===== src/rtl/fnd_scan_decoder.sv =====
// fnd_scan_decoder
//   Receive-side monitor for a 4-digit multiplexed common-anode FND display.
//   Watches the scanned digit-select and segment lines, waits until each
//   (com, data) pair has been stable long enough, decodes the segment pattern
//   back to a hex nibble and stores it in the slot chosen by the com line.
//   When all four slots have been captured the frame is snapshotted, checked
//   for decimal digits and converted from BCD to binary over four cycles.
//
// Ports
//   clk          in   system clock
//   rst          in   synchronous active-high reset
//   fnd_com[3:0] in   active-low one-hot digit select (1110 = ones ... 0111 = thousands)
//   fnd_data[7:0]in   active-low segment pattern, bit7 = dp
//   digits[15:0] out  last completed frame {thousands, hundreds, tens, ones}
//   value[13:0]  out  binary value of the last decimal frame
//   value_valid  out  one-cycle pulse when value updates
//   frame_error  out  one-cycle pulse when a completed frame holds a non-decimal digit
//   seg_error    out  one-cycle pulse on a stable but illegal com/data pair
//   timeout      out  level, no frame finished within FRAME_TIMEOUT cycles
//
// Output protocol: value_valid is a qualifier pulse only, there is no ready;
// value is stable from the value_valid cycle until the next value_valid.
module fnd_scan_decoder #(
    parameter int STABLE_CYCLES = 4,
    parameter int FRAME_TIMEOUT = 400_000
) (
    input  logic        clk,
    input  logic        rst,
    input  logic [3:0]  fnd_com,
    input  logic [7:0]  fnd_data,
    output logic [15:0] digits,
    output logic [13:0] value,
    output logic        value_valid,
    output logic        frame_error,
    output logic        seg_error,
    output logic        timeout
);

    localparam int SW = $clog2(STABLE_CYCLES + 1);
    localparam int TW = $clog2(FRAME_TIMEOUT + 1);
    localparam logic [SW-1:0] S_MAX = SW'(STABLE_CYCLES);
    localparam logic [SW-1:0] S_ARM = SW'(STABLE_CYCLES - 1);
    localparam logic [TW-1:0] T_MAX = TW'(FRAME_TIMEOUT - 1);

    typedef enum logic [1:0] {COLLECT, CHECK, CONV, DONE} state_t;

    // Inverse of the driver segment table; bit4 flags a legal pattern.
    function automatic logic [4:0] seg_decode(input logic [7:0] seg);
        case (seg)
            8'hc0: seg_decode = 5'h10;
            8'hf9: seg_decode = 5'h11;
            8'ha4: seg_decode = 5'h12;
            8'hb0: seg_decode = 5'h13;
            8'h99: seg_decode = 5'h14;
            8'h92: seg_decode = 5'h15;
            8'h82: seg_decode = 5'h16;
            8'hf8: seg_decode = 5'h17;
            8'h80: seg_decode = 5'h18;
            8'h90: seg_decode = 5'h19;
            8'h88: seg_decode = 5'h1a;
            8'h83: seg_decode = 5'h1b;
            8'hc6: seg_decode = 5'h1c;
            8'ha1: seg_decode = 5'h1d;
            8'h7f: seg_decode = 5'h1e;
            8'hff: seg_decode = 5'h1f;
            default: seg_decode = 5'h00;
        endcase
    endfunction

    logic [3:0]    com_s_q, com_s_d, com_p_q, com_p_d;
    logic [7:0]    data_s_q, data_s_d, data_p_q, data_p_d;
    logic [SW-1:0] stab_cnt_q, stab_cnt_d;
    logic [3:0]    mask_q, mask_d;
    logic [15:0]   slot_q, slot_d;
    logic [15:0]   snap_q, snap_d;
    logic [15:0]   digits_q, digits_d;
    logic [13:0]   acc_q, acc_d;
    logic [13:0]   value_q, value_d;
    logic [1:0]    conv_idx_q, conv_idx_d;
    logic          seg_err_q, seg_err_d;
    logic          frame_err_q, frame_err_d;
    logic [TW-1:0] tmo_cnt_q, tmo_cnt_d;
    state_t        state_q, state_d;

    logic          same, accept, com_onehot, com_blank, capture, complete, tmo_clr;
    logic [4:0]    dec;
    logic [3:0]    cur_digit;

    always_comb begin
        com_s_d     = fnd_com;
        data_s_d    = fnd_data;
        com_p_d     = com_s_q;
        data_p_d    = data_s_q;
        stab_cnt_d  = stab_cnt_q;
        mask_d      = mask_q;
        slot_d      = slot_q;
        snap_d      = snap_q;
        digits_d    = digits_q;
        acc_d       = acc_q;
        value_d     = value_q;
        conv_idx_d  = conv_idx_q;
        frame_err_d = 1'b0;
        state_d     = state_q;
        complete    = 1'b0;
        cur_digit   = 4'h0;

        // Stability: count repeats of the sampled pair; accept once on reaching
        // STABLE_CYCLES, then saturate so the same pair never re-accepts.
        same = (com_s_q == com_p_q) && (data_s_q == data_p_q);
        if (!same)
            stab_cnt_d = '0;
        else if (stab_cnt_q != S_MAX)
            stab_cnt_d = stab_cnt_q + 1'b1;
        accept = same && (stab_cnt_q == S_ARM);

        dec        = seg_decode(data_s_q);
        com_blank  = (com_s_q == 4'b1111);
        com_onehot = (com_s_q == 4'b1110) || (com_s_q == 4'b1101) ||
                     (com_s_q == 4'b1011) || (com_s_q == 4'b0111);
        seg_err_d  = accept && !com_blank && (!com_onehot || !dec[4]);
        capture    = accept && com_onehot && dec[4];

        if (capture) begin
            case (com_s_q)
                4'b1110: slot_d[3:0]   = dec[3:0];
                4'b1101: slot_d[7:4]   = dec[3:0];
                4'b1011: slot_d[11:8]  = dec[3:0];
                default: slot_d[15:12] = dec[3:0];
            endcase
            // Mask clears on completion even if the converter is busy, so the
            // next frame collects cleanly (a busy-time frame is simply dropped).
            if ((mask_q | ~com_s_q) == 4'b1111) begin
                complete = 1'b1;
                mask_d   = 4'b0000;
            end else begin
                mask_d = mask_q | ~com_s_q;
            end
        end

        case (conv_idx_q)
            2'd0:    cur_digit = snap_q[15:12];
            2'd1:    cur_digit = snap_q[11:8];
            2'd2:    cur_digit = snap_q[7:4];
            default: cur_digit = snap_q[3:0];
        endcase

        case (state_q)
            COLLECT: begin
                if (complete) begin
                    snap_d   = slot_d;
                    digits_d = slot_d;
                    state_d  = CHECK;
                end
            end
            CHECK: begin
                if ((snap_q[3:0] > 4'd9) || (snap_q[7:4] > 4'd9) ||
                    (snap_q[11:8] > 4'd9) || (snap_q[15:12] > 4'd9)) begin
                    frame_err_d = 1'b1;
                    state_d     = COLLECT;
                end else begin
                    acc_d      = '0;
                    conv_idx_d = 2'd0;
                    state_d    = CONV;
                end
            end
            CONV: begin
                // acc*10 + digit as shift-add; 9999 fits in 14 bits.
                acc_d      = (acc_q << 3) + (acc_q << 1) + {10'd0, cur_digit};
                conv_idx_d = conv_idx_q + 2'd1;
                if (conv_idx_q == 2'd3) begin
                    value_d = acc_d;
                    state_d = DONE;
                end
            end
            default: state_d = COLLECT;
        endcase

        tmo_clr = (state_q == DONE) || frame_err_q;
        if (tmo_clr)
            tmo_cnt_d = '0;
        else if (tmo_cnt_q != T_MAX)
            tmo_cnt_d = tmo_cnt_q + 1'b1;
        else
            tmo_cnt_d = tmo_cnt_q;
    end

    always_ff @(posedge clk) begin
        if (rst) begin
            com_s_q     <= 4'hf;
            data_s_q    <= 8'hff;
            com_p_q     <= 4'hf;
            data_p_q    <= 8'hff;
            stab_cnt_q  <= '0;
            mask_q      <= '0;
            slot_q      <= '0;
            snap_q      <= '0;
            digits_q    <= '0;
            acc_q       <= '0;
            value_q     <= '0;
            conv_idx_q  <= '0;
            seg_err_q   <= 1'b0;
            frame_err_q <= 1'b0;
            tmo_cnt_q   <= '0;
            state_q     <= COLLECT;
        end else begin
            com_s_q     <= com_s_d;
            data_s_q    <= data_s_d;
            com_p_q     <= com_p_d;
            data_p_q    <= data_p_d;
            stab_cnt_q  <= stab_cnt_d;
            mask_q      <= mask_d;
            slot_q      <= slot_d;
            snap_q      <= snap_d;
            digits_q    <= digits_d;
            acc_q       <= acc_d;
            value_q     <= value_d;
            conv_idx_q  <= conv_idx_d;
            seg_err_q   <= seg_err_d;
            frame_err_q <= frame_err_d;
            tmo_cnt_q   <= tmo_cnt_d;
            state_q     <= state_d;
        end
    end

    assign digits      = digits_q;
    assign value       = value_q;
    assign value_valid = (state_q == DONE);
    assign frame_error = frame_err_q;
    assign seg_error   = seg_err_q;
    // Drops in the same cycle as the clearing event.
    assign timeout     = (tmo_cnt_q == T_MAX) && !tmo_clr;

endmodule


===== config.mk =====
export PLATFORM = asap7
export DESIGN_NAME = fnd_scan_decoder
export DESIGN_NICKNAME = d
export VERILOG_FILES = /design/src/rtl/fnd_scan_decoder.sv
export SDC_FILE = /design/constraint.sdc
export NUM_CORES = 1
export LEC_CHECK = 0
export BUFFER_PORTS_ARGS = -buffer_cell BUFx3_ASAP7_75t_R
export CAP_MARGIN = 20
export CORE_ASPECT_RATIO = 1.75
export CORE_MARGIN = 1.2
export CORE_UTILIZATION = 25
export CORNER = TC
export CTS_CLUSTER_SIZE = 16
export DETAILED_ROUTE_END_ITERATION = 6
export PLACE_DENSITY = 0.52
export SETUP_SLACK_MARGIN = 15.0
export SLEW_MARGIN = 20
export SYNTH_ARGS = -nofsm -noshare
export SYNTH_HDL_FRONTEND = slang
export SYNTH_SLANG_ARGS = --single-unit

===== constraint.sdc =====
# times in ps, capacitances in fF
create_clock -name clk -period 590 [get_ports clk]
set_input_delay 29.5 -clock clk [delete_from_list [all_inputs] [get_ports clk]]
set_output_delay 29.5 -clock clk [all_outputs]
set_load 10 [all_outputs]

; ---- Word-level counts from Yosys, hierarchy flattened
; Cells that the tools add are included.
[word_totals]
mem_bits_ro = 0
inputBits = 14
latchBits = 0
ram_bits = 0
n_memories = 0
regBits = 115
out_inout_bits = 34
wordCells = 114
[classes]
n_reduce_logical = 30
n_eq_ne = 37
order_cmp = 4
bitwise_logic = 4
add_sub_neg = 5
shifts = 0
mux = 19
div_mod_pow = 0
mul = 0
[op_table]
columns = cell, n
row1 = "8-bit equality test, second input constant", 15
row2 = 5-bit case mux with 16 select lines, 1
row3 = 13-bit case mux with 2 select lines, 1
row4 = "4-bit equality test, second input constant", 5
row5 = 4-bit two-way mux, 5
row6 = "19-bit by 1-bit adder with 19-bit output, second input constant", 1
row7 = "19-bit equality test, second input constant", 1
row8 = "19-bit inequality test, second input constant", 1
row9 = "4-bit > comparator, second input constant", 4
row10 = 16-bit two-way mux, 1
row11 = 14-bit adder, 1
row12 = 14-bit by 4-bit adder with 14-bit output, 1
row13 = 13-bit two-way mux, 1
row14 = 4-bit case mux with 3 select lines, 1
row15 = "2-bit equality test, second input constant", 4
row16 = "8-bit by 7-bit equality test with 1-bit output, second input constant", 1
row17 = 8-bit equality test, 1
row18 = 1-bit logical OR, 8
row19 = 2-bit two-way mux, 4
row20 = 2-bit AND reduction, 4
row21 = 1-bit logical AND, 7
row22 = "2-bit inequality test, second input constant", 3
row23 = 2-bit case mux with 3 select lines, 1
row24 = 2-bit OR reduction, 3
row25 = other kinds (16), 24

; ---- Logic depth before layout (Yosys ltp)
; Gate-level depths: netlist of the first run.
[logic_depth]
depth_word = 9
ltp_mapped = 19
ltp_nobuf = 18

; ---- Least setup slack after synthesis of the first run
; OpenSTA, ideal clock, no wires.
[synth_timing]
kind = reg2reg
from = register conv_idx_q[0]
to = register value_q[13], in the netlist value[13]
setup_ps = 6.4
path_stages_with_launch = 20
t_arrival_ps = 641.0
period_less_slack_ps = 647.4
t_required_ps = 583.6
path_slack_ps = -57.4
path_cell_list = DFFHQNx1 -> BUFx2 -> BUFx2 -> NAND2x1 -> OA211x2 -> AO21x1 -> FAx1 -> INVx1 -> FAx1 -> INVx1 -> FAx1 -> NOR2x1 -> AO22x1 -> AOI221x1 -> OA22x2 -> AO32x1 -> OR5x1 -> OA211x2 -> OA211x2 -> AO221x1
[synth_via]
elab_chain_len = 3
[synth_rtl]
columns = item, line
row1 = from (decl), 79  ; logic [1:0] conv_idx_q, conv_idx_d;
row2 = from (signal assigned), 217  ; conv_idx_q <= conv_idx_d;
row3 = 2-bit equality test (tied with other cells), 140  ; case (conv_idx_q)
row4 = 4-bit case mux with 3 select lines, 140
row5 = 14-bit by 4-bit adder with 14-bit output, 168  ; acc_d = (acc_q << 3) + (acc_q << 1) + {10'd0, cur_digit};
row6 = to (signal assigned), 216  ; value_q <= value_d;
row7 = to (decl), 78  ; logic [13:0] value_q, value_d;
; Several ways; a longest one is shown, not always the timed one.
; A chain may end at the register's enable or synchronous reset.

; ---- Worst setup path after layout of the first run
; Same ends and word-level chain as after synthesis.

==> results of run 1 <==
[power by group through the flow]
stage          Sequential (mW)  Clock, mW  Combinational (mW)
2_1_floorplan            0.243          0              0.0218
3_3_place_gp             0.246          0              0.0215
3_5_place_dp             0.246          0              0.0216
4_1_cts                  0.241      0.335              0.0243
5_1_grt                  0.241      0.343              0.0254
6_report                 0.241      0.331              0.0241
[cell families (layout without fill, tap and decap cells)]
| group | Yosys count | count (layout) | synth area share, % |
|---|---|---|---|
| AO/OA/AOI/OAI | 147 | 147 | 18.0 |
| XOR/XNOR | 51 | 51 | 8.83 |
| adder cells (fa/ha/maj) | 6 | 6 | 1.08 |
| buffers and inverters | 124 | 211 | 7.62 |
| flip-flops | 115 | 115 | 36.1 |
| AND/OR/NAND/NOR | 284 | 284 | 28.3 |
[timing repair]
item / in CTS / in global routing
gates resized for setup: 2 / 0
gates cloned: 1 / 0
hold buffers: 24 / 0
setup buffers: 1 / 3
hold endpoints to repair: 12 / 0
setup endpoints to repair: 3 / 5
pin swaps: 10 / 7
[cell type report]
type,count,share of cell area [%]
clock buffer,25,5.52
clock inverter,7,0.544
inverter,77,3.10
multi-input combinational,488,47.6
sequential,115,30.5
tap,186,4.93
timing repair buffer,102,7.84
[registers in the layout, indices dropped and copies added, names as in the netlist, 8 cells and up]
register and cells:
digits 16, acc_q 13, slot_q 16, data_p_d 8, data_p_q 8, tmo_cnt_q 19
value 14
[worst max path at each step]
stage | from | endpoint | slack (ps) | cells past startpoint
after floorplan | conv_idx_q[0]$_SDFFE_PP0P_ | value[13]$_SDFFE_PP0P_ | -23 | 19
after detailed placement | conv_idx_q[0]$_SDFFE_PP0P_ | value[13]$_SDFFE_PP0P_ | -25 | 18
after CTS | conv_idx_q[0]$_SDFFE_PP0P_ | value[13]$_SDFFE_PP0P_ | -21 | 18
final | conv_idx_q[0]$_SDFFE_PP0P_ | value[13]$_SDFFE_PP0P_ | -19 | 18
after global routing | conv_idx_q[0]$_SDFFE_PP0P_ | value[13]$_SDFFE_PP0P_ | -44 | 18
after global placement | conv_idx_q[0]$_SDFFE_PP0P_ | value[13]$_SDFFE_PP0P_ | -17 | 18
[routing by layer]
layer	global-route usage [%]	vias to the layer above	part of all wire (%)
M1	-	2592	-
M2	9.00	3442	35
M3	12.0	201	58
M4	1.36	35	4.7
M5	1.33	0	2.2
M6	0	0	0
M7	0	-	0
[cell usage in the layout, fill, tap and decap left out, types with 7 or more instances in the layout]
master,synthesis,layout
AND2x2_ASAP7_75t_R,34,34
AND3x1_ASAP7_75t_R,38,38
AND4x1_ASAP7_75t_R,11,11
AO21x1_ASAP7_75t_R,38,38
AOI21x1_ASAP7_75t_R,7,7
BUFx16f_ASAP7_75t_R,0,16
BUFx2_ASAP7_75t_R,40,31
BUFx3_ASAP7_75t_R,4,76
DFFHQNx1_ASAP7_75t_R,115,115
INVx1_ASAP7_75t_R,77,74
NAND2x1_ASAP7_75t_R,70,70
NOR2x1_ASAP7_75t_R,46,46
OA211x2_ASAP7_75t_R,45,45
OA21x2_ASAP7_75t_R,15,15
OAI21x1_ASAP7_75t_R,11,11
OR2x2_ASAP7_75t_R,28,28
OR3x1_ASAP7_75t_R,22,22
OR4x1_ASAP7_75t_R,15,15
XNOR2x2_ASAP7_75t_R,39,39
XOR2x2_ASAP7_75t_R,11,11
[worst min-delay path, delay by kind of cell]
kind / cells / cell delay, ps
buf+inv: 3 / 47
simple gates: 1 / 21
[metrics by stage]
step / std cells / total power, mW / hold slack, ps
floorplan: 727 / 0.265 / 39.6
global placement: 940 / 0.268 / 54.6
detailed placement: 940 / 0.268 / 54.7
CTS: 998 / 0.600 / 3.92
global route: 1000 / 0.609 / 3.71
finish: 1000 / 0.595 / 6.30
==> impl_metrics.json, run 1 <==
{
  "run_status": "finished with violations",
  "violations": "negative setup slack",
  "worst_slew_pin_slew_ps": 163,
  "timing.critical_path.arrival_ps": 678,
  "share_seq_of_total_power_pct": 40.4,
  "cts_tree": "built",
  "filler_cell_count": 1652,
  "worstSetupPathType": "flip-flop to flip-flop",
  "cap_viol_max_count": 0,
  "detail_route.first_pass.iterations": 4,
  "dr_wl_m4_um": 90,
  "die_boundary_height_um": 27.9,
  "worst_slew_margin_rel_pct": 49.1,
  "routabilityCongestion": 0.537,
  "routed-wl-m3_mm": 1.10,
  "synthCells": 727,
  "layout-drive-gt1-share_pct": 39.7,
  "via_total_after_detailed_routing": 6270,
  "timing_hold_violations_final": 0,
  "multi_input_comb_area_um2": 52.3,
  "boundaryPins": 48,
  "holdPathStages": 4,
  "die_w_um": 17.0,
  "cpMaxStageDelayCell": "DFFHQNx1_ASAP7_75t_R",
  "worstReg2RegStart": "conv_idx_q[0]$_SDFFE_PP0P_",
  "post_synth_most_frequent_cells": "DFFHQNx1_ASAP7_75t_R, INVx1_ASAP7_75t_R, NAND2x1_ASAP7_75t_R, NOR2x1_ASAP7_75t_R, OA211x2_ASAP7_75t_R",
  "reg2reg_to": "value[13]$_SDFFE_PP0P_",
  "layout_setup_ws_ps": -19.1,
  "clk_transition_reported_paths_ps": 12,
  "worst-path-max-fanout": 6,
  "number_of_buffers_created_by_cts": 17,
  "share_clk_of_total_power_pct": 55.6,
  "reg2reg_slack_ps": -19,
  "synthesis.area_um2": 92.8,
  "setup_viol_count_final": 2,
  "numClockSinks": 115,
  "syn_to_final_growth_pct": 18.5,
  "insertion_delay_ps": 82,
  "drc_errors": 0,
  "ant_nets": 0,
  "detailed_place_hpwl_mm": 1.42,
  "number_of_global_route_vias_before_repair": 6070,
  "yosysUniqueCellTypes": 41,
  "max-clock-path-buffers": 2,
  "cts_root_buf": "BUFx8_ASAP7_75t_R",
  "cp_delay_by_family_top": "compound AO/OA/AOI/OAI gates",
  "synth.net_count": 744,
  "m2_length_um": 674,
  "rsz_0062_raised_after_global_routing": "true",
  "period_minus_ws_final_ps": 609,
  "grt_pass1_wl_mm": 2.99,
  "grt_start_max_net_pins": 44,
  "timing_max_transition_violations_final": 0,
  "worstRegToRegCells": 18,
  "type_of_origin_of_the_critical_path": "flip-flop",
  "drt-total-wl_mm": 1.91,
  "tns_ps": -20.3,
  "cell_internal_pwr_mw": 0.464,
  "routedWlPerCell_um": 1.91,
  "peak_ir_drop_on_the_vdd_network_uv": 2130,
  "viasPerCell": 6.27,
  "swShare_pct": 22.1,
  "syn_avg_cell_area_um2": 0.128,
  "total_power_divided_by_cell_area_nw_per_um2": 5410,
  "rows": 93,
  "yosys.area.top_type": "DFFHQNx1_ASAP7_75t_R",
  "power.net_switching_mw": 0.131,
  "place_area_um2": 101,
  "ys_top_cells_by_area": "DFFHQNx1_ASAP7_75t_R, XNOR2x2_ASAP7_75t_R, NAND2x1_ASAP7_75t_R",
  "hold_start": "fnd_data[2]",
  "antenna_cell_count": 0,
  "timing.critical_path.to_type": "flip-flop",
  "required_ps": 659,
  "synth_seq_cells": 115,
  "total_number_of_nets_in_the_final_design": 818,
  "post-route-period-util_pct": 103,
  "ys.flop_type": "DFFHQNx1_ASAP7_75t_R",
  "post-synth-top-area-fraction_pct": 36.1,
  "yosysSeqAreaShare_pct": 36.1,
  "synthMostInstantiatedCell": "DFFHQNx1_ASAP7_75t_R",
  "groute.usage.overall_pct": 4.96,
  "placement.setup.worst_slack_ps": -24.7,
  "async_flop_share_pct": 0,
  "finalInstanceArea_um2": 110,
  "worst_hold_path.endpoint": "data_p_d[2]$_SDFF_PP1_",
  "hold_path_class": "primary input to flip-flop",
  "ctsHtreeMaxLevel": 4,
  "combPwrFrac_pct": 4.0,
  "timing.critical_path.slowest_cell_delay_ps": 57,
  "final.setup_skew_ps": 9.94,
  "crit_chain": "BUFx6f -> NAND2x1 -> OA211x2 -> AO21x1 -> FAx1 -> INVx1 -> FAx1 -> INVx1 -> FAx1 -> NOR2x1 -> OA21x2 -> AOI221x1 -> OA22x2 -> AO32x1 -> OR5x1 -> OA211x2 -> OA211x2 -> AO221x1",
  "standby_leakage_power_nw": 114,
  "seq_area_um2": 33.5,
  "core-area_um2": 363,
  "portBuffers": 47,
  "worstPathBufferInverterCount": 3,
  "start_util_pct": 25.5,
  "ys_warn_count": 1,
  "final_core_util_pct": 30.3,
  "globalRouteOverflowTotal": 0,
  "drt_first_iter_violations": 90,
  "fp.dieArea_um2": 473,
  "max_freq_mhz": 1640
}
Power figures use the tool's default switching activity.
==> inputs of run 2 (changes only) <==
==> constraint.sdc (replaced) <==
# times in ps, capacitances in fF
create_clock -name clk -period 540 [get_ports clk]
set_input_delay 27 -clock clk [delete_from_list [all_inputs] [get_ports clk]]
set_output_delay 27 -clock clk [all_outputs]
set_load 10 [all_outputs]
==> run 2 against run 1 <==
Count of clock-buffer cells in the layout shrank 1. Worst setup slack got worse by 31 ps. Highest routed layer unchanged. Die area is the same. Via count increased by 2.1%. Cell count up 2.5%. Register-to-register slack worse by 31 ps. Largest power group unchanged. The flow still finishes with violations (negative setup slack). Sequential share of layout area shrank 0.79 points. Fmax rose by 3.2%. Non-clock buffer count is 27 higher.
==> impl_metrics.json, run 2 (same netlist as run 1, synthesis figures left out) <==
{
  "hold_start": "fnd_data[1]",
  "insertion_delay_ps": 80,
  "detail_route.first_pass.iterations": 4,
  "worstPathBufferInverterCount": 4,
  "holdPathStages": 4,
  "hold_path_class": "primary input to flip-flop",
  "run_status": "finished with violations",
  "number_of_global_route_vias_before_repair": 6018,
  "max-clock-path-buffers": 2,
  "cpMaxStageDelayCell": "DFFHQNx1_ASAP7_75t_R",
  "routabilityCongestion": 0.558,
  "placement.setup.worst_slack_ps": -70.2,
  "crit_chain": "BUFx6f -> BUFx6f -> NOR2x2 -> AO21x1 -> AO21x1 -> FAx1 -> INVx1 -> FAx1 -> INVx1 -> FAx1 -> NOR2x1 -> AO22x2 -> AOI22x1 -> AO21x1 -> AO32x1 -> OR5x1 -> OA211x2 -> OA211x2 -> AO221x1",
  "timing.critical_path.slowest_cell_delay_ps": 52,
  "timing.critical_path.to_type": "flip-flop",
  "reg2reg_to": "value[13]$_SDFFE_PP0P_",
  "cts_tree": "built",
  "cp_delay_by_family_top": "compound AO/OA/AOI/OAI gates",
  "total_number_of_nets_in_the_final_design": 845,
  "core-area_um2": 363,
  "grt_pass1_wl_mm": 3.05,
  "post-route-period-util_pct": 109,
  "syn_to_final_growth_pct": 21.7,
  "max_freq_mhz": 1690,
  "registers.top_by_ff_count": "tmo_cnt_q",
  "final.setup_skew_ps": 8.64,
  "tns_ps": -141,
  "worst_hold_path.endpoint": "data_p_d[1]$_SDFF_PP1_",
  "layout-drive-gt1-share_pct": 41.6,
  "cap_viol_max_count": 0,
  "ant_nets": 0,
  "viasPerCell": 6.24,
  "cts_root_buf": "BUFx8_ASAP7_75t_R",
  "setup_viol_count_final": 5,
  "reg2reg_slack_ps": -50,
  "peak_ir_drop_on_the_vdd_network_uv": 2630,
  "die_w_um": 17.0,
  "clk_transition_reported_paths_ps": 11,
  "routedWlPerCell_um": 1.92,
  "period_minus_ws_final_ps": 590,
  "grt.busiest_layer": "M3",
  "numClockSinks": 115,
  "largest_register_ff_count": 19,
  "timing.critical_path.arrival_ps": 658,
  "mostFrequentLayoutCell": "DFFHQNx1_ASAP7_75t_R",
  "detailed_place_hpwl_mm": 1.47,
  "drt-total-wl_mm": 1.97,
  "worstSetupPathType": "flip-flop to flip-flop",
  "grt_util_m2_pct": 10.0,
  "rsz_0062_raised_after_global_routing": "true",
  "grt_start_max_net_pins": 41,
  "worstRegToRegCells": 19,
  "ctsHtreeMaxLevel": 4,
  "violations": "negative setup slack",
  "rows": 93,
  "worst_slew_pin_slew_ps": 169,
  "most_used_cells_in_the_layout_excluding_fill_and_tap_cells": "DFFHQNx1_ASAP7_75t_R, BUFx3_ASAP7_75t_R, INVx1_ASAP7_75t_R, NAND2x1_ASAP7_75t_R",
  "worstReg2RegStart": "conv_idx_q[0]$_SDFFE_PP0P_",
  "standby_leakage_power_nw": 119,
  "drt_first_iter_violations": 112,
  "total_power_divided_by_cell_area_nw_per_um2": 5980,
  "filler_cell_count": 1620,
  "grt_util_m3_pct": 11.7,
  "groute.usage.overall_pct": 5.17,
  "antenna_cell_count": 0,
  "globalRouteOverflowTotal": 0,
  "fp.dieArea_um2": 473,
  "timing_max_transition_violations_final": 0,
  "worst_slew_margin_rel_pct": 47.0,
  "drc_errors": 0,
  "worst-path-max-fanout": 8,
  "required_ps": 608,
  "boundaryPins": 48,
  "portBuffers": 47,
  "die_boundary_height_um": 27.9,
  "timing_hold_violations_final": 0,
  "layout_setup_ws_ps": -50.4,
  "number_of_buffers_created_by_cts": 17,
  "grtUsagem4_pct": 1.18,
  "start_util_pct": 25.5,
  "type_of_origin_of_the_critical_path": "flip-flop",
  "via_total_after_detailed_routing": 6401
}
-- run 2: cell count changes in the layout (fill, tap and decap cells not counted) --
cell and change:
BUFx10_ASAP7_75t_R +1, BUFx2_ASAP7_75t_R +1, BUFx24_ASAP7_75t_R +1, BUFx3_ASAP7_75t_R +17, BUFx4f_ASAP7_75t_R +3, BUFx6f_ASAP7_75t_R +3, INVx3_ASAP7_75t_R +1, INVx5_ASAP7_75t_R -2
NOR2x1_ASAP7_75t_R -1, NOR2x2_ASAP7_75t_R +1
-- run 2: layout make-up --
type	instances	area [um2]	share of cell area, %
well taps	186	5.42	4.80
repair buffers	129	11.1	9.79
clock buffers	24	6.62	5.86
clock inverters	6	0.467	0.413
flip-flops and latches	115	33.5	29.7
inverters	77	3.41	3.02
multi-input cells	488	52.4	46.4
-- run 2: worst max path at each step --
stage	from	to	slack (ps)	depth (start not counted)
4_1_cts	conv_idx_q[0]$_SDFFE_PP0P_	value[13]$_SDFFE_PP0P_	-47	19
5_1_grt	conv_idx_q[0]$_SDFFE_PP0P_	value[13]$_SDFFE_PP0P_	-71	19
3_3_place_gp	conv_idx_q[0]$_SDFFE_PP0P_	value[13]$_SDFFE_PP0P_	-66	19
3_5_place_dp	conv_idx_q[0]$_SDFFE_PP0P_	value[13]$_SDFFE_PP0P_	-70	19
2_1_floorplan	conv_idx_q[0]$_SDFFE_PP0P_	value[13]$_SDFFE_PP0P_	-73	19
6_report	conv_idx_q[0]$_SDFFE_PP0P_	value[13]$_SDFFE_PP0P_	-50	19
-- run 2: report_power, final --
part           total, mW  switching, mW  internal, mW  leakage (nW)
Clock              0.385          0.125         0.260          10.8
Combinational     0.0279         0.0131        0.0147          83.4
Sequential         0.263        0.00544         0.257          25.2
Total              0.675          0.143         0.532           119
-- run 2: metrics by stage --
step	util (%)	std cells	hold slack [ps]	power (mW)	cell area [um2]
after floorplan	-	727	37.1	0.289	93.1
after global placement	28.2	955	52.2	0.293	102
after detailed placement	28.2	955	52.2	0.293	102
after CTS	30.9	1016	1.27	0.681	112
after global routing	31.1	1025	0.121	0.692	113
final	31.1	1025	2.91	0.675	113
-- run 2: layer usage --
layer / up-vias / routed length [um]
M2: 3492 / 722
M6: 0 / 0
M7: - / 0
M1: 2644 / -
M4: 42 / 106
M3: 223 / 1090
M5: 0 / 58
-- run 2: timing repair --
| item | in CTS | in global routing |
|---|---|---|
| gates resized for setup | 2 | 1 |
| hold endpoints to repair | 12 | 8 |
| hold buffers | 24 | 8 |
| pin swaps | 19 | 18 |
| cloned | 0 | 0 |
| endpoints found under the setup margin | 8 | 10 |
| setup buffers | 7 | 3 |
-- run 2: worst register-to-register path, stage by stage (launching register included) --
cell	delay (ps)
DFFHQNx1_ASAP7_75t_R	52
BUFx6f_ASAP7_75t_R	24
BUFx6f_ASAP7_75t_R	20
NOR2x2_ASAP7_75t_R	8
AO21x1_ASAP7_75t_R	23
AO21x1_ASAP7_75t_R	25
FAx1_ASAP7_75t_R	47
INVx1_ASAP7_75t_R	19
FAx1_ASAP7_75t_R	23
INVx1_ASAP7_75t_R	20
FAx1_ASAP7_75t_R	33
NOR2x1_ASAP7_75t_R	23
AO22x2_ASAP7_75t_R	34
AOI22x1_ASAP7_75t_R	16
AO21x1_ASAP7_75t_R	32
AO32x1_ASAP7_75t_R	38
OR5x1_ASAP7_75t_R	38
OA211x2_ASAP7_75t_R	38
OA211x2_ASAP7_75t_R	38
AO221x1_ASAP7_75t_R	31
==> inputs of run 3 (changes only) <==
--- a/config.mk
+++ b/config.mk
@@ -5,7 +5,7 @@
 export SDC_FILE = /design/constraint.sdc
 export NUM_CORES = 1
 export LEC_CHECK = 0
-export BUFFER_PORTS_ARGS = -buffer_cell BUFx3_ASAP7_75t_R
+export ABC_CLOCK_PERIOD_IN_PS = 523
 export CAP_MARGIN = 20
 export CORE_ASPECT_RATIO = 1.75
 export CORE_MARGIN = 1.2
@@ -13,7 +13,8 @@
 export CORNER = TC
 export CTS_CLUSTER_SIZE = 16
 export DETAILED_ROUTE_END_ITERATION = 6
-export PLACE_DENSITY = 0.52
+export DONT_BUFFER_PORTS = 1
+export PLACE_DENSITY = 0.51
 export SETUP_SLACK_MARGIN = 15.0
 export SLEW_MARGIN = 20
 export SYNTH_ARGS = -nofsm -noshare
==> constraint.sdc (replaced) <==
# times in ps, capacitances in fF
create_clock -name clk -period 523 [get_ports clk]
set_input_delay 26.15 -clock clk [delete_from_list [all_inputs] [get_ports clk]]
set_output_delay 26.15 -clock clk [all_outputs]
set_load 10 [all_outputs]
==> run 3 against run 2 <==
The flow still finishes with violations (negative setup slack). Critical endpoint unchanged. Sequential power rose by 3%. Die area did not move. Largest cell class unchanged. Critical path type unchanged. Worst setup slack got worse by 18 ps. Non-clock buffer count fell by 39. Clock power rose by 27%. Sequential cell count did not move. Utilization fell by 0.50 points. Clock skew fell by 3.0 ps. Via count fell by 3.6%. Hold slack improved by 2.4 ps. Count of clock-buffer cells in the layout rose by 4.
==> impl_metrics.json, run 3 (same netlist as run 1, synthesis figures left out) <==
{
  "groute.usage.overall_pct": 5.22,
  "cap_viol_max_count": 0,
  "ctsHtreeMaxLevel": 4,
  "rows": 93,
  "timing.critical_path.mode_cell": "OA211x2_ASAP7_75t_R",
  "worst_hold_margin_ps": 5.33,
  "required_ps": 592,
  "insertion_delay_ps": 78,
  "worst-path-max-fanout": 9,
  "worstRegToRegCells": 19,
  "start_util_pct": 25.5,
  "timing_hold_violations_final": 0,
  "timing.critical_path.slowest_cell_delay_ps": 53,
  "drt_first_iter_violations": 140,
  "final.setup_skew_ps": 5.65,
  "placement.setup.worst_slack_ps": -86.2,
  "type_of_origin_of_the_critical_path": "flip-flop",
  "rsz_0062_raised_after_global_routing": "true",
  "grt_start_max_net_pins": 47,
  "numClockSinks": 115,
  "peak_ir_drop_on_the_vdd_network_uv": 2870,
  "setup_viol_count_final": 9,
  "final_core_util_pct": 30.6,
  "dr.max_layer_used": "M5",
  "timing.critical_path.arrival_ps": 661,
  "timing.critical_path.to_type": "flip-flop",
  "max-clock-path-buffers": 2,
  "timing_max_transition_violations_final": 0,
  "layout-drive-gt1-share_pct": 38.8,
  "cts_root_buf": "BUFx8_ASAP7_75t_R",
  "routed-wl-m3_mm": 1.12,
  "cpMaxStageDelayCell": "DFFHQNx1_ASAP7_75t_R",
  "standby_leakage_power_nw": 115,
  "detail_route.first_pass.iterations": 2,
  "most_used_cells_in_the_layout_excluding_fill_and_tap_cells": "DFFHQNx1_ASAP7_75t_R, INVx1_ASAP7_75t_R, NAND2x1_ASAP7_75t_R, BUFx3_ASAP7_75t_R, NOR2x1_ASAP7_75t_R",
  "die_boundary_height_um": 27.9,
  "boundaryPins": 48,
  "worst_slew_pin_slew_ps": 209,
  "ant_nets": 0,
  "die_w_um": 17.0,
  "routabilityCongestion": 0.555,
  "total_power_divided_by_cell_area_nw_per_um2": 7090,
  "registers.top_by_ff_count": "tmo_cnt_q",
  "crit_chain": "BUFx6f -> NAND2x1 -> OA211x2 -> NOR2x1 -> XNOR2x2 -> OR3x1 -> INVx2 -> FAx1 -> INVx1 -> FAx1 -> NOR2x1 -> OA21x2 -> AOI221x1 -> OA22x2 -> AO32x1 -> OR5x1 -> OA211x2 -> OA211x2 -> AO221x1",
  "detailed_place_hpwl_mm": 1.46,
  "total_number_of_nets_in_the_final_design": 806,
  "antenna_cell_count": 0,
  "layout_setup_ws_ps": -68.4,
  "drc_errors": 0,
  "largest_register_ff_count": 19,
  "core-area_um2": 363,
  "m2_length_um": 716,
  "tns_ps": -217,
  "globalRouteOverflowTotal": 0,
  "cts_tree": "built",
  "number_of_global_route_vias_before_repair": 5829,
  "holdPathStages": 4,
  "worst_slew_margin_rel_pct": 34.6,
  "routedWlPerCell_um": 2.01,
  "post-place-cells": 915,
  "run_status": "finished with violations",
  "dr_wl_m4_um": 94,
  "via_total_after_detailed_routing": 6168,
  "number_of_buffers_created_by_cts": 17,
  "instances_no_fill": 988,
  "worstSetupPathType": "flip-flop to flip-flop",
  "period_minus_ws_final_ps": 591,
  "grt_pass1_wl_mm": 3.06,
  "reg2reg_slack_ps": -68,
  "drt-total-wl_mm": 1.98,
  "syn_to_final_growth_pct": 19.7,
  "portBuffers": 0,
  "clk_transition_reported_paths_ps": 13,
  "viasPerCell": 6.24,
  "post-route-period-util_pct": 113,
  "hold_path_class": "primary input to flip-flop",
  "fp.dieArea_um2": 473,
  "max_freq_mhz": 1690,
  "mostFrequentLayoutCell": "DFFHQNx1_ASAP7_75t_R",
  "violations": "negative setup slack"
}
[run 3: changes by cell type in the layout (fill, tap and decap cells not counted), sizes merged]
cell and delta:
BUF -35, INV -2
[run 3: timing repair]
item	4_1_cts	5_1_grt
setup buffers	3	1
pin swaps	4	0
endpoints found under the hold margin	41	0
hold buffers	37	0
gates resized for setup	2	0
endpoints found under the setup margin	10	11
[run 3: final timing paths]
| path | start | to |
|---|---|---|
| worst min-delay path | fnd_com[3] | com_p_d[3]$_SDFF_PP1_ |
| worst max register to register | conv_idx_q[0]$_SDFFE_PP0P_ | value[13]$_SDFFE_PP0P_ |
| worst max-delay path | conv_idx_q[0]$_SDFFE_PP0P_ | value[13]$_SDFFE_PP0P_ |
| worst min register to register | mask_q[0]$_SDFFE_PP0P_ | mask_q[0]$_SDFFE_PP0P_ |
[run 3: critical path, delay by kind of cell, from the launching register on]
kind,cells,cell delay [ps]
and+or+nand+nor,5,115
xor gates and xnor gates,1,38
DFF,1,53
adders and majority gates,2,55
buffers and inverters,3,56
AOI/OAI and AO/OA,8,265
[run 3: area by class of cell]
class | count | area (um2)
multi-input combinational | 488 | 52.3
clock buffer | 28 | 8.50
fill | 1642 | 252
sequential | 115 | 33.5
inverter | 77 | 3.41
tap | 186 | 5.42
timing repair buffer | 90 | 7.51
clock inverter | 4 | 0.365
[run 3: per-stage QoR]
step	total power, mW	instance area (um2)
3_3_place_gp	0.298	98.9
5_1_grt	0.804	111
2_1_floorplan	0.298	93.1
3_5_place_dp	0.298	98.9
4_1_cts	0.793	111
6_report	0.787	111
[run 3: metal layers]
layer | vias to the layer above | global-route usage, %
M1 | 2568 | -
M2 | 3415 | 9.59
M3 | 152 | 12.1
M4 | 33 | 1.47
M5 | 0 | 1.89
M6 | 0 | 0
M7 | - | 0
[run 3: power by group]
part           switching, mW  total (mW)  internal (mW)
sequential           0.00541       0.271          0.265
clock                  0.137       0.489          0.352
combinational         0.0135      0.0275         0.0139
total                  0.156       0.787          0.631
